## src/rtl/vend_fsm_param_if.sv

```systemverilog
// Vending FSM bus: coin acceptor and hopper/dispenser side signals.
//   coin, cancel, chg_ack      : acceptor/hopper -> FSM
//   drink, chg_valid,
//   chg_is_refund, coin_reject,
//   credit, vend_count         : FSM -> dispenser/hopper/status
// master = acceptor/hopper side, slave = the vending FSM.
interface vend_fsm_param_if #(
  parameter int COIN_W   = 2,
  parameter int CREDIT_W = 4,
  parameter int CNT_W    = 8
);
  logic [COIN_W-1:0]   coin;
  logic                cancel;
  logic                chg_ack;
  logic                drink;
  logic                chg_valid;
  logic                chg_is_refund;
  logic                coin_reject;
  logic [CREDIT_W-1:0] credit;
  logic [CNT_W-1:0]    vend_count;

  modport master (
    output coin, cancel, chg_ack,
    input  drink, chg_valid, chg_is_refund, coin_reject, credit, vend_count
  );

  modport slave (
    input  coin, cancel, chg_ack,
    output drink, chg_valid, chg_is_refund, coin_reject, credit, vend_count
  );
endinterface

```

## src/rtl/vend_fsm_param.sv

```systemverilog
// Parametrised coin-operated vending FSM.
// Accumulates multi-value coin credit up to PRICE, pulses drink for one
// cycle, then pays change (or a cancel refund) as unit coins over a
// chg_valid/chg_ack handshake. Keeps a saturating count of items sold.
// Ports:
//   clk  : clock, rising edge
//   rst  : synchronous active-high reset
//   bus  : vend_fsm_param_if.slave (coin/cancel/chg_ack in;
//          drink/chg_valid/chg_is_refund/coin_reject/credit/vend_count out)
// All outputs are registers; no combinational input-to-output path.
module vend_fsm_param #(
  parameter int PRICE    = 4,
  parameter int COIN_W   = 2,
  parameter int CREDIT_W = 4,
  parameter int CNT_W    = 8
) (
  input logic             clk,
  input logic             rst,
  vend_fsm_param_if.slave bus
);

  // Worst-case credit: PRICE-1 already held plus the largest coin.
  localparam int MAX_CREDIT = PRICE - 1 + (1 << COIN_W) - 1;

  if (PRICE < 1) begin : g_chk_price
    $error("vend_fsm_param: PRICE must be at least 1");
  end
  if (MAX_CREDIT > (1 << CREDIT_W) - 1) begin : g_chk_credit
    $error("vend_fsm_param: CREDIT_W too narrow for PRICE-1 + max coin");
  end

  typedef enum logic [2:0] {IDLE, COLLECT, VEND, CHANGE, REFUND} state_t;

  localparam logic [CREDIT_W:0]   PRICE_S = (CREDIT_W+1)'(PRICE);
  localparam logic [CREDIT_W-1:0] PRICE_C = CREDIT_W'(PRICE);

  state_t              state;
  logic [CREDIT_W-1:0] credit_q;
  logic [CNT_W-1:0]    vend_count_q;
  logic                drink_q, chg_valid_q, chg_is_refund_q, coin_reject_q;
  logic                coin_nz;
  logic [CREDIT_W:0]   sum;

  assign coin_nz = (bus.coin != '0);
  // One extra bit so the price compare can never wrap.
  assign sum     = {1'b0, credit_q} + (CREDIT_W+1)'(bus.coin);

  always_ff @(posedge clk) begin
    if (rst) begin
      state           <= IDLE;
      credit_q        <= '0;
      vend_count_q    <= '0;
      drink_q         <= 1'b0;
      chg_valid_q     <= 1'b0;
      chg_is_refund_q <= 1'b0;
      coin_reject_q   <= 1'b0;
    end else begin
      drink_q       <= 1'b0;
      coin_reject_q <= 1'b0;
      case (state)
        IDLE: begin
          // credit is 0 here, so sum is just the coin; cancel is ignored.
          if (coin_nz) begin
            credit_q <= sum[CREDIT_W-1:0];
            if (sum >= PRICE_S) begin
              state   <= VEND;
              drink_q <= 1'b1;
            end else begin
              state <= COLLECT;
            end
          end
        end
        COLLECT: begin
          if (bus.cancel) begin
            // Cancel wins over a same-cycle coin, which is bounced.
            state           <= REFUND;
            chg_valid_q     <= 1'b1;
            chg_is_refund_q <= 1'b1;
            coin_reject_q   <= coin_nz;
          end else if (coin_nz) begin
            credit_q <= sum[CREDIT_W-1:0];
            if (sum >= PRICE_S) begin
              state   <= VEND;
              drink_q <= 1'b1;
            end
          end
        end
        VEND: begin
          coin_reject_q <= coin_nz;
          credit_q      <= credit_q - PRICE_C;
          if (vend_count_q != '1) vend_count_q <= vend_count_q + 1'b1;
          if (credit_q > PRICE_C) begin
            state           <= CHANGE;
            chg_valid_q     <= 1'b1;
            chg_is_refund_q <= 1'b0;
          end else begin
            state <= IDLE;
          end
        end
        CHANGE, REFUND: begin
          coin_reject_q <= coin_nz;
          if (bus.chg_ack) begin
            credit_q <= credit_q - 1'b1;
            // Last unit paid: drop valid together with the state change.
            if (credit_q == CREDIT_W'(1)) begin
              state           <= IDLE;
              chg_valid_q     <= 1'b0;
              chg_is_refund_q <= 1'b0;
            end
          end
        end
        default: state <= IDLE;
      endcase
    end
  end

  assign bus.drink         = drink_q;
  assign bus.chg_valid     = chg_valid_q;
  assign bus.chg_is_refund = chg_is_refund_q;
  assign bus.coin_reject   = coin_reject_q;
  assign bus.credit        = credit_q;
  assign bus.vend_count    = vend_count_q;

endmodule

```

## src/flat_wrapper.sv

```systemverilog
// flat-port wrapper written by rule: the top's interface ports become plain ports
module vend_fsm_param_flat 
#(
  parameter int PRICE    = 4,
  parameter int COIN_W   = 2,
  parameter int CREDIT_W = 4,
  parameter int CNT_W    = 8
)
  (clk, rst, bus_coin, bus_cancel, bus_chg_ack, bus_drink, bus_chg_valid, bus_chg_is_refund, bus_coin_reject, bus_credit, bus_vend_count);
  vend_fsm_param_if #(.COIN_W(COIN_W), .CREDIT_W(CREDIT_W), .CNT_W(CNT_W)) bus_i ();
  input logic clk;
  input logic rst;
  input wire logic [$bits(bus_i.coin)-1:0] bus_coin;
  input wire logic [$bits(bus_i.cancel)-1:0] bus_cancel;
  input wire logic [$bits(bus_i.chg_ack)-1:0] bus_chg_ack;
  output wire logic [$bits(bus_i.drink)-1:0] bus_drink;
  output wire logic [$bits(bus_i.chg_valid)-1:0] bus_chg_valid;
  output wire logic [$bits(bus_i.chg_is_refund)-1:0] bus_chg_is_refund;
  output wire logic [$bits(bus_i.coin_reject)-1:0] bus_coin_reject;
  output wire logic [$bits(bus_i.credit)-1:0] bus_credit;
  output wire logic [$bits(bus_i.vend_count)-1:0] bus_vend_count;
  assign bus_i.coin = bus_coin;
  assign bus_i.cancel = bus_cancel;
  assign bus_i.chg_ack = bus_chg_ack;
  assign bus_drink = bus_i.drink;
  assign bus_chg_valid = bus_i.chg_valid;
  assign bus_chg_is_refund = bus_i.chg_is_refund;
  assign bus_coin_reject = bus_i.coin_reject;
  assign bus_credit = bus_i.credit;
  assign bus_vend_count = bus_i.vend_count;
  vend_fsm_param #(.PRICE(PRICE), .COIN_W(COIN_W), .CREDIT_W(CREDIT_W), .CNT_W(CNT_W)) u_core (.clk(clk), .rst(rst), .bus(bus_i));
endmodule
```

## config.mk

```make
export PLATFORM = asap7
export DESIGN_NAME = vend_fsm_param_flat
export DESIGN_NICKNAME = d
export VERILOG_FILES = /design/src/rtl/vend_fsm_param_if.sv /design/src/rtl/vend_fsm_param.sv /design/src/flat_wrapper.sv
export SDC_FILE = /design/constraint.sdc
export NUM_CORES = 1
export LEC_CHECK = 0
export BUFFER_PORTS_ARGS = -buffer_cell BUFx2_ASAP7_75t_R
export CORE_ASPECT_RATIO = 0.9
export CORE_MARGIN = 1
export CORE_UTILIZATION = 30
export CORNER = WC
export DETAILED_ROUTE_END_ITERATION = 16
export GPL_TIMING_DRIVEN = 0
export SLEW_MARGIN = 40
export SYNTH_ARGS = -nofsm -noshare
export SYNTH_HDL_FRONTEND = slang
export SYNTH_SLANG_ARGS = --single-unit
```

## constraint.sdc

```tcl
# times in ps, capacitances in fF
create_clock -name clk -period 640 [get_ports clk]
set_input_delay 32 -clock clk [delete_from_list [all_inputs] [get_ports clk]]
set_output_delay 32 -clock clk [all_outputs]
set_load 0.5 [all_outputs]
```

==> results.yml, run 1 <==
setup_path:
  crit_type: "register to register"
  required_ps: 714
  worstSetupStartpointType: "register"
  end_kind: "register"
  r2r_cells: 10
  crit_arrival_ps: 593
  timing.rr.start: "u_core.bus.credit[0]"
  rrSetupSlack_ps: 121
  r2r_end: "u_core.state[1]"
  crit_fanout: 7
route:
  vias: 1557
  dr_wl_m3_um: 181
  wl_per_cell_um: 1.53
  wl_m4_um: 38
  dr.pass1.iters: 4
  routed_wl_um: 397
  ant_nets: 0
  wl_m2_um: 170
  drt_iter0_drc: 68
  drcViolationCount: 0
  routed_via_density: 6.01
yosys:
  synth_cells: 175
  ys.warnings.count: 1
  syn_area_per_cell_um2: 0.121
  synth-main-ff-cell: "DFFHQNx1"
  ys_ff_latch: 19
  seq_area_frac_synth_pct: 26.2
  syn_nets: 182
  synthArstFlopShare_pct: 0
  syn-cell-area_um2: 21.1
  ys_types: 39
die:
  io_pins: 22
  core-area_um2: 68.9
  die-area_um2: 108
  die_w_um: 10.8
  die_y_um: 9.96
  initial_core_util_pct: 30.6
  rows: 29
global_route:
  grt_max_degree: 12
  track_usage_pct: 4.71
  gr-total-overflow: 0
  grt_pass1_vias: 1455
  grt_pass1_wl_um: 662
cts:
  postCtsSetupBuffers: 0
  cts_resized: 0
  tritoncts: "built"
  cts_htree_levels: 1
  insertion_delay_ps: 70
  cts_buffers: 3
  cts.reportedPaths.clkPinSlew_ps: 54
  cts_root_buffer: "BUFx2"
  cts_buffer_depth: 2
  cts_sinks: 19
worst_hold_path:
  whs_path_depth: 3
  holdPathEnd: "u_core.bus.drink"
  holdCritStartpoint: "bus_cancel"
  hold_path_class: "input port to register"
power:
  p_leak_uw: 0.332
  p_per_area_mw_per_mm2: 6120
  ir_worst_vdd_mv: 1.34
timing:
  worst_pin_slew_ps: 170
  rsz0062_at_grt: "no"
  setup_viol: 0
  timing.final.crit_share_pct: 81.1
  skew_ps: 6.23
  relSlewSlack_pct: 46.9
  layout_setup_ws_ps: 121
  fin_tns_setup_ps: 0
  fmax_mhz: 1930
  hold_viol: 0
  fin_crit_ps: 519
  slew_violations: 0
layout:
  diodes: 0
  fillCellCount: 365
  nets: 209
  area_growth_pct: 17.6
  drive_gt1_share_pct: 43.8
run:
  drv_cap: 0
place:
  port_buffers: 20
  dpl.hpwl_um: 310
  place_congestion: 0.483
  place_ws_ps: 126
outcome:
  status: "finished, final reports clean"
through the flow:
step	power [uW]	area (um2)	hold WS (ps)	utilization, %	instances
after floorplan	122	21.1	34.8	-	175
after global placement	135	24.3	72.5	35.2	253
after detailed placement	135	24.3	72.9	35.2	253
after CTS	153	24.8	7.77	36.0	259
after global routing	158	24.8	8.32	36.0	259
final	152	24.8	8.97	36.0	259
power by group:
part           leakage [uW]  switching, uW  internal [uW]  total, uW
clock network       0.00707           9.17           8.91       18.1
logic                 0.275           42.2           48.6       91.1
registers            0.0504           4.05           38.7       42.8
total                 0.332           55.4           96.2        152
Yosys cell counts (2+ instances only):
library cell	count	area share (%)
DFFHQNx1	19	26
AOI211x1	3	2.5
OAI21x1	4	2.2
AND4x1	3	1.5
BUFx2	5	1.7
BUFx3	6	2.5
XNOR2x1	5	4.1
OR3x1	7	2.9
OA211x2	9	5.0
AOI21x1	4	2.2
AND4x2	2	1.1
AND3x1	10	4.1
AO21x2	2	0.97
NOR2x1	7	2.9
OA21x2	9	4.4
AO32x1	4	2.2
AO21x1	8	3.3
AND2x2	7	2.9
NAND2x1	8	3.3
OR4x1	3	1.5
INVx2	4	1.1
XNOR2x2	2	1.5
INVx1	20	4.1
AND2x4	5	3.5
OR2x2	2	0.83
AO221x1	2	1.4
BUFx6f	3	2.1
final cells by class:
cell class	instances	area [um2]	area share, %
Sequential cell	19	5.54	22.3
Inverter	25	1.18	4.76
Multi-Input combinational cell	116	12.9	52.1
Tap cell	58	1.69	6.81
Timing Repair Buffer	22	1.60	6.46
Buffer	15	1.44	5.81
Clock buffer	4	0.423	1.70
layout by cell type, fill, tap and decap left out, types with 2 or more instances in the layout:
cell type / synthesis / routed
AOI211x1: 3 / 3
AO21x2: 2 / 2
AND2x4: 5 / 5
OA211x2: 9 / 9
AO32x1: 4 / 4
AND4x1: 3 / 3
AND4x2: 2 / 2
XNOR2x1: 5 / 5
AOI21x1: 4 / 4
OA21x2: 9 / 9
AND3x1: 10 / 10
BUFx6f: 3 / 3
OR2x2: 2 / 2
XNOR2x2: 2 / 2
NAND2x1: 8 / 8
AND2x2: 7 / 7
NOR2x1: 7 / 7
BUFx3: 6 / 6
DFFHQNx1: 19 / 19
INVx2: 4 / 4
AO21x1: 8 / 8
BUFx2: 5 / 30
AO221x1: 2 / 2
OAI21x1: 4 / 4
INVx1: 20 / 20
OR3x1: 7 / 7
OR4x1: 3 / 3
flip-flops by register name, summed over array words and instances (netlist names):
name                      count
u_core.bus.chg_is_refund      1
u_core.bus.chg_valid          1
u_core.bus.coin_reject        1
u_core.bus.credit             4
u_core.bus.drink              1
u_core.bus.vend_count         8
u_core.state                  3
layer usage:
layer	share of wire [%]	track usage [%]
M7	0	0
M5	1.8	0.938
M2	43	11.3
M4	9.6	1.94
M6	0	0
M3	46	8.63
cells by family after synthesis:
logic type                 after synthesis  share of synthesized area, %
AOI/OAI and AO/OA                       47                          25.4
xor gates and xnor gates                 7                          5.66
adders and majority gates                1                         0.967
buffers and inverters                   40                          12.4
DFF                                     19                          26.2
and+or+nand+nor                         61                          29.3
worst max-delay path by stage:
| stage | slack (ps) | startpoint | to | cells after the start |
|---|---|---|---|---|
| detailed placement | 126 | u_core.bus.credit[0] | u_core.state[1] | 10 |
| global route | 105 | u_core.bus.credit[0] | u_core.state[1] | 10 |
| CTS | 120 | u_core.bus.credit[0] | u_core.state[1] | 10 |
| global placement | 125 | u_core.bus.credit[0] | u_core.state[1] | 10 |
| floorplan | 154 | u_core.bus.credit[0] | u_core.state[1] | 10 |
| finish | 121 | u_core.bus.credit[0] | u_core.state[1] | 10 |
critical path, stage by stage, from the launching register on:
cell,delay [ps]
DFFHQNx1,83
BUFx3,40
INVx2,22
AND2x2,37
FAx1,84
AND3x4,67
AND4x1,50
NOR2x1,25
AO21x1,34
OA211x2,52
BUFx3,28
repair_timing:
item / CTS / global route
endpoints found under the hold margin: 6 / 0
hold buffers: 2 / 0
endpoints found under the setup margin: 0 / 0
Power figures use the tool's default switching activity.
==> run 2: changes to the inputs <==
Clock period 640 ps to 500 ps, I/O delays scaled along.
==> results.yml, run 2 (synthesis results as in run 1) <==
layout:
  area_growth_pct: 18.0
  fillCellCount: 366
  drive_gt1_share_pct: 44.1
  fin_area_um2: 24.9
  fin_util_pct: 36.1
  diodes: 0
  nets: 210
  multi_input_area_um2: 12.9
  layout_common_cells: "BUFx2, INVx1, DFFHQNx1"
  final_common_cell: "BUFx2"
  register_area_um2: 5.54
  final_cells: 260
  largest_reg_flops: 8
setup_path:
  crit_type: "register to register"
  cpPeakStageDelay_ps: 84
  path_cells: "BUFx3 > INVx2 > AND2x2 > FAx1 > BUFx2 > OA21x2 > AO221x1 > AO32x1 > OA211x2 > BUFx3"
  timing.rr.start: "u_core.bus.credit[0]"
  worstSetupStartpointType: "register"
  cpMaxStageDelayCell: "DFFHQNx1"
  crit_fanout: 7
  path_buf_inv: 4
  path_common_cell: "BUFx3"
  crit_arrival_ps: 552
  required_ps: 575
  r2r_end: "u_core.bus.credit[3]"
  r2r_cells: 10
  rrSetupSlack_ps: 23
  end_kind: "register"
  path_delay_family: "compound AO/OA/AOI/OAI gates"
power:
  p_leak_uw: 0.333
  p_per_area_mw_per_mm2: 7830
  ir_worst_vdd_mv: 1.72
place:
  port_buffers: 20
  place_congestion: 0.483
  dpl.hpwl_um: 310
  placedCellCount: 253
  place_area_um2: 24.3
timing:
  relSlewSlack_pct: 69.9
  hold_viol: 0
  fin_crit_ps: 477
  slew_violations: 0
  fin_tns_setup_ps: 0
  skew_ps: 6.13
  fmax_mhz: 2100
  rsz0062_at_grt: "no"
  setup_viol: 0
  timing.final.crit_share_pct: 95.4
  worst_pin_slew_ps: 96.4
run:
  drv_cap: 0
global_route:
  gr-total-overflow: 0
  grt_max_degree: 12
  grt_pass1_wl_um: 666
  track_usage_pct: 4.73
  grt_pass1_vias: 1461
cts:
  cts_htree_levels: 1
  cts_root_buffer: "BUFx2"
  insertion_delay_ps: 71
  cts_sinks: 19
  cts.reportedPaths.clkPinSlew_ps: 55
  tritoncts: "built"
  cts_buffer_depth: 2
  cts_buffers: 3
route:
  routed_wl_um: 402
  ant_nets: 0
  routed_via_density: 6.02
  drcViolationCount: 0
  drt_iter0_drc: 61
  wl_per_cell_um: 1.55
  vias: 1566
  dr.pass1.iters: 4
worst_hold_path:
  holdCritStartpoint: "bus_cancel"
  hold_path_class: "input port to register"
  whs_path_depth: 3
  holdPathEnd: "u_core.bus.drink"
die:
  die_y_um: 9.96
  core-area_um2: 68.9
  rows: 29
  die_w_um: 10.8
  initial_core_util_pct: 30.6
  die-area_um2: 108
  io_pins: 22
outcome:
  status: "finished, final reports clean"
-- run 2: worst min-delay path: cells and delay by family --
kind | cells | cell delay (ps)
AOI/OAI and AO/OA | 1 | 26
buffers and inverters | 2 | 49
-- run 2: final cells by class --
| type | count | area share [%] |
|---|---|---|
| multi-input cells | 116 | 52.0 |
| flip-flops and latches | 19 | 22.2 |
| well taps | 58 | 6.79 |
| repair buffers | 23 | 6.73 |
| plain buffers | 15 | 5.80 |
| inverters | 25 | 4.74 |
| clock buffers | 4 | 1.70 |
-- run 2: metrics by stage --
stage               total power [uW]  setup WS [ps]  hold slack (ps)
finish                           195           23.2             1.08
global route                     203           6.08             1.32
CTS                              196           25.1            0.771
detailed placement               173          -14.4             65.9
global placement                 173          -14.8             65.5
floorplan                        156           13.6             27.8
-- run 2: repair_timing --
action | 4_1_cts | 5_1_grt
setup buffers | 1 | 0
hold buffers | 2 | 0
endpoints found under the hold margin | 6 | 0
setup endpoints to repair | 1 | 0
gates resized for setup | 0 | 0
-- run 2: how the worst max path moves through the flow --
stage	startpoint	end	cells after the start
global placement	u_core.bus.credit[0]	u_core.state[1]	10
detailed placement	u_core.bus.credit[0]	u_core.state[1]	10
floorplan	u_core.bus.credit[0]	u_core.state[1]	10
CTS	u_core.bus.credit[0]	u_core.state[1]	10
global route	u_core.bus.credit[0]	u_core.bus.credit[3]	10
finish	u_core.bus.credit[0]	u_core.bus.credit[3]	10
-- run 2: layer usage --
layer	track usage, %	vias to the layer above	wire (um)
M7	0	-	0
M6	0	0	0
M5	0.938	0	7
M4	1.94	10	38
M3	8.71	85	182
M2	11.4	827	174
M1	-	644	-
-- run 2: where the power goes --
group          switching [uW]  total [uW]  internal (uW)
Combinational            54.1         117           62.6
Sequential               5.15        54.7           49.5
Clock                    11.9        23.3           11.4
Total                    71.2         195            124
==> run 3: changes to the inputs <==
Settings changed: CELL_PAD_IN_SITES_DETAIL_PLACEMENT set to 1, CELL_PAD_IN_SITES_GLOBAL_PLACEMENT set to 1, CORE_ASPECT_RATIO 0.9 to 1.2, PLACE_DENSITY_LB_ADDON set to 0.1.
==> results.yml, run 3 (synthesis results as in run 1) <==
outcome:
  status: "finished, final reports clean"
worst_hold_path:
  hold_path_class: "input port to register"
layout:
  nets: 210
  largest_reg_flops: 8
  multi_input_area_um2: 12.9
  area_growth_pct: 18.4
  final_common_cell: "BUFx2"
  register_area_um2: 5.54
  final_cells: 268
  fin_util_pct: 36.9
  diodes: 0
  layout_common_cells: "BUFx2, INVx1, DFFHQNx1"
  drive_gt1_share_pct: 44.1
  fillCellCount: 440
global_route:
  gr-total-overflow: 0
  grt_use_m4_pct: 1.56
  grt-busiest-layer: "M3"
  track_usage_pct: 5.62
  grt_max_degree: 11
  gr-usage-m2_pct: 11.5
  grt_pass1_vias: 1583
  grt_pass1_wl_um: 758
  m3_usage_pct: 12.1
cts:
  cts_buffers: 3
  tritoncts: "built"
  cts_root_buffer: "BUFx2"
  insertion_delay_ps: 71
  cts.reportedPaths.clkPinSlew_ps: 55
  cts_resized: 0
  cts_sinks: 19
  cts_htree_levels: 1
  cts_buffer_depth: 2
timing:
  fin_crit_ps: 483
  relSlewSlack_pct: 66.0
  slew_violations: 0
  fmax_mhz: 2070
  hold_viol: 0
  skew_ps: 6.40
  layout_setup_ws_ps: 17.2
  timing.final.crit_share_pct: 96.6
  rsz0062_at_grt: "no"
  setup_viol: 0
  hold_ws_ps: 2.12
  worst_pin_slew_ps: 109
die:
  die_y_um: 11.2
  die_w_um: 9.66
  rows: 33
  initial_core_util_pct: 31.1
  core-area_um2: 67.8
  io_pins: 22
  die-area_um2: 108
power:
  p_per_area_mw_per_mm2: 7640
  total_power_uw: 191
  p_switching_uw: 72.2
  p_comb_share_pct: 61.9
  p_sw_share_pct: 37.8
  power_frac_clock_pct: 9.4
  p_int_uw: 119
  ir_worst_vdd_mv: 1.13
  sequentialPowerShare_pct: 28.7
  p_leak_uw: 0.330
place:
  place_ws_ps: -21.9
  dpl.hpwl_um: 368
  placedCellCount: 261
  place_congestion: 0.541
  port_buffers: 20
setup_path:
  crit_arrival_ps: 555
  crit_type: "register to register"
  end_kind: "register"
  cpMaxStageDelayCell: "DFFHQNx1"
  path_common_cell: "BUFx3"
  crit_fanout: 7
  cpPeakStageDelay_ps: 84
  required_ps: 572
  worstSetupStartpointType: "register"
  path_cells: "BUFx3 > INVx2 > AND2x2 > FAx1 > AND3x4 > AND4x1 > NOR2x1 > AO21x1 > OA211x2 > BUFx3"
  rrSetupSlack_ps: 17
route:
  wl_m2_um: 179
  vias: 1570
  wl_per_cell_um: 1.72
  wl_m4_um: 24
  dr_wl_m3_um: 242
  drcViolationCount: 0
  ant_nets: 0
  routed_via_density: 5.86
  routed_wl_um: 460
  dr.pass1.iters: 3
  drt_iter0_drc: 31
run:
  drv_cap: 0
-- run 3: cell type report --
| type | instances | area share [%] |
|---|---|---|
| Clock buffer | 4 | 1.17 |
| Tap cell | 66 | 7.70 |
| Multi-Input combinational cell | 116 | 51.8 |
| Buffer | 15 | 5.77 |
| Inverter | 25 | 4.72 |
| Sequential cell | 19 | 22.2 |
| Timing Repair Buffer | 23 | 6.71 |
-- run 3: repair_timing --
item / 4_1_cts / 5_1_grt
endpoints found under the hold margin: 6 / 0
setup buffers: 1 / 0
hold buffers: 2 / 0
endpoints found under the setup margin: 1 / 0
-- run 3: routing by layer --
layer  vias up  share of wire [%]
M6           0                  0
M4          12                5.2
M3          47                 53
M7           -                  0
M5           0                2.8
M1         643                  -
M2         868                 39
-- run 3: worst paths after layout --
| path | startpoint | to | depth (start not counted) |
|---|---|---|---|
| worst max-delay path | u_core.bus.credit[0] | u_core.state[1] | 10 |
| worst min-delay path | bus_cancel | u_core.bus.drink | 3 |
| worst max register to register | u_core.bus.credit[0] | u_core.state[1] | 10 |
| worst min register to register | u_core.bus.chg_valid | u_core.bus.chg_valid | 2 |
-- run 3: power by group through the flow --
stage | Sequential [uW] | Clock [uW] | Combinational, uW
after global placement | 56.5 | 0 | 118
after global routing | 55.5 | 19.5 | 125
after detailed placement | 56.7 | 0 | 119
after floorplan | 56.0 | 0 | 100
final | 54.9 | 17.9 | 118
after CTS | 55.0 | 18.6 | 119
-- run 3: critical path, delay by kind of cell (launching register included) --
| family | cells | cell delay [ps] |
|---|---|---|
| simple gates | 4 | 170 |
| flops | 1 | 84 |
| buf+inv | 3 | 92 |
| fa+ha+maj | 1 | 51 |
| compound gates | 2 | 87 |
-- run 3: metrics by stage --
stage / cell area, um2 / TNS [ps]
after floorplan: 21.1 / 0
after global placement: 24.5 / -15.7
after detailed placement: 24.5 / -21.9
after CTS: 25.0 / 0
after global routing: 25.0 / 0
final: 25.0 / 0
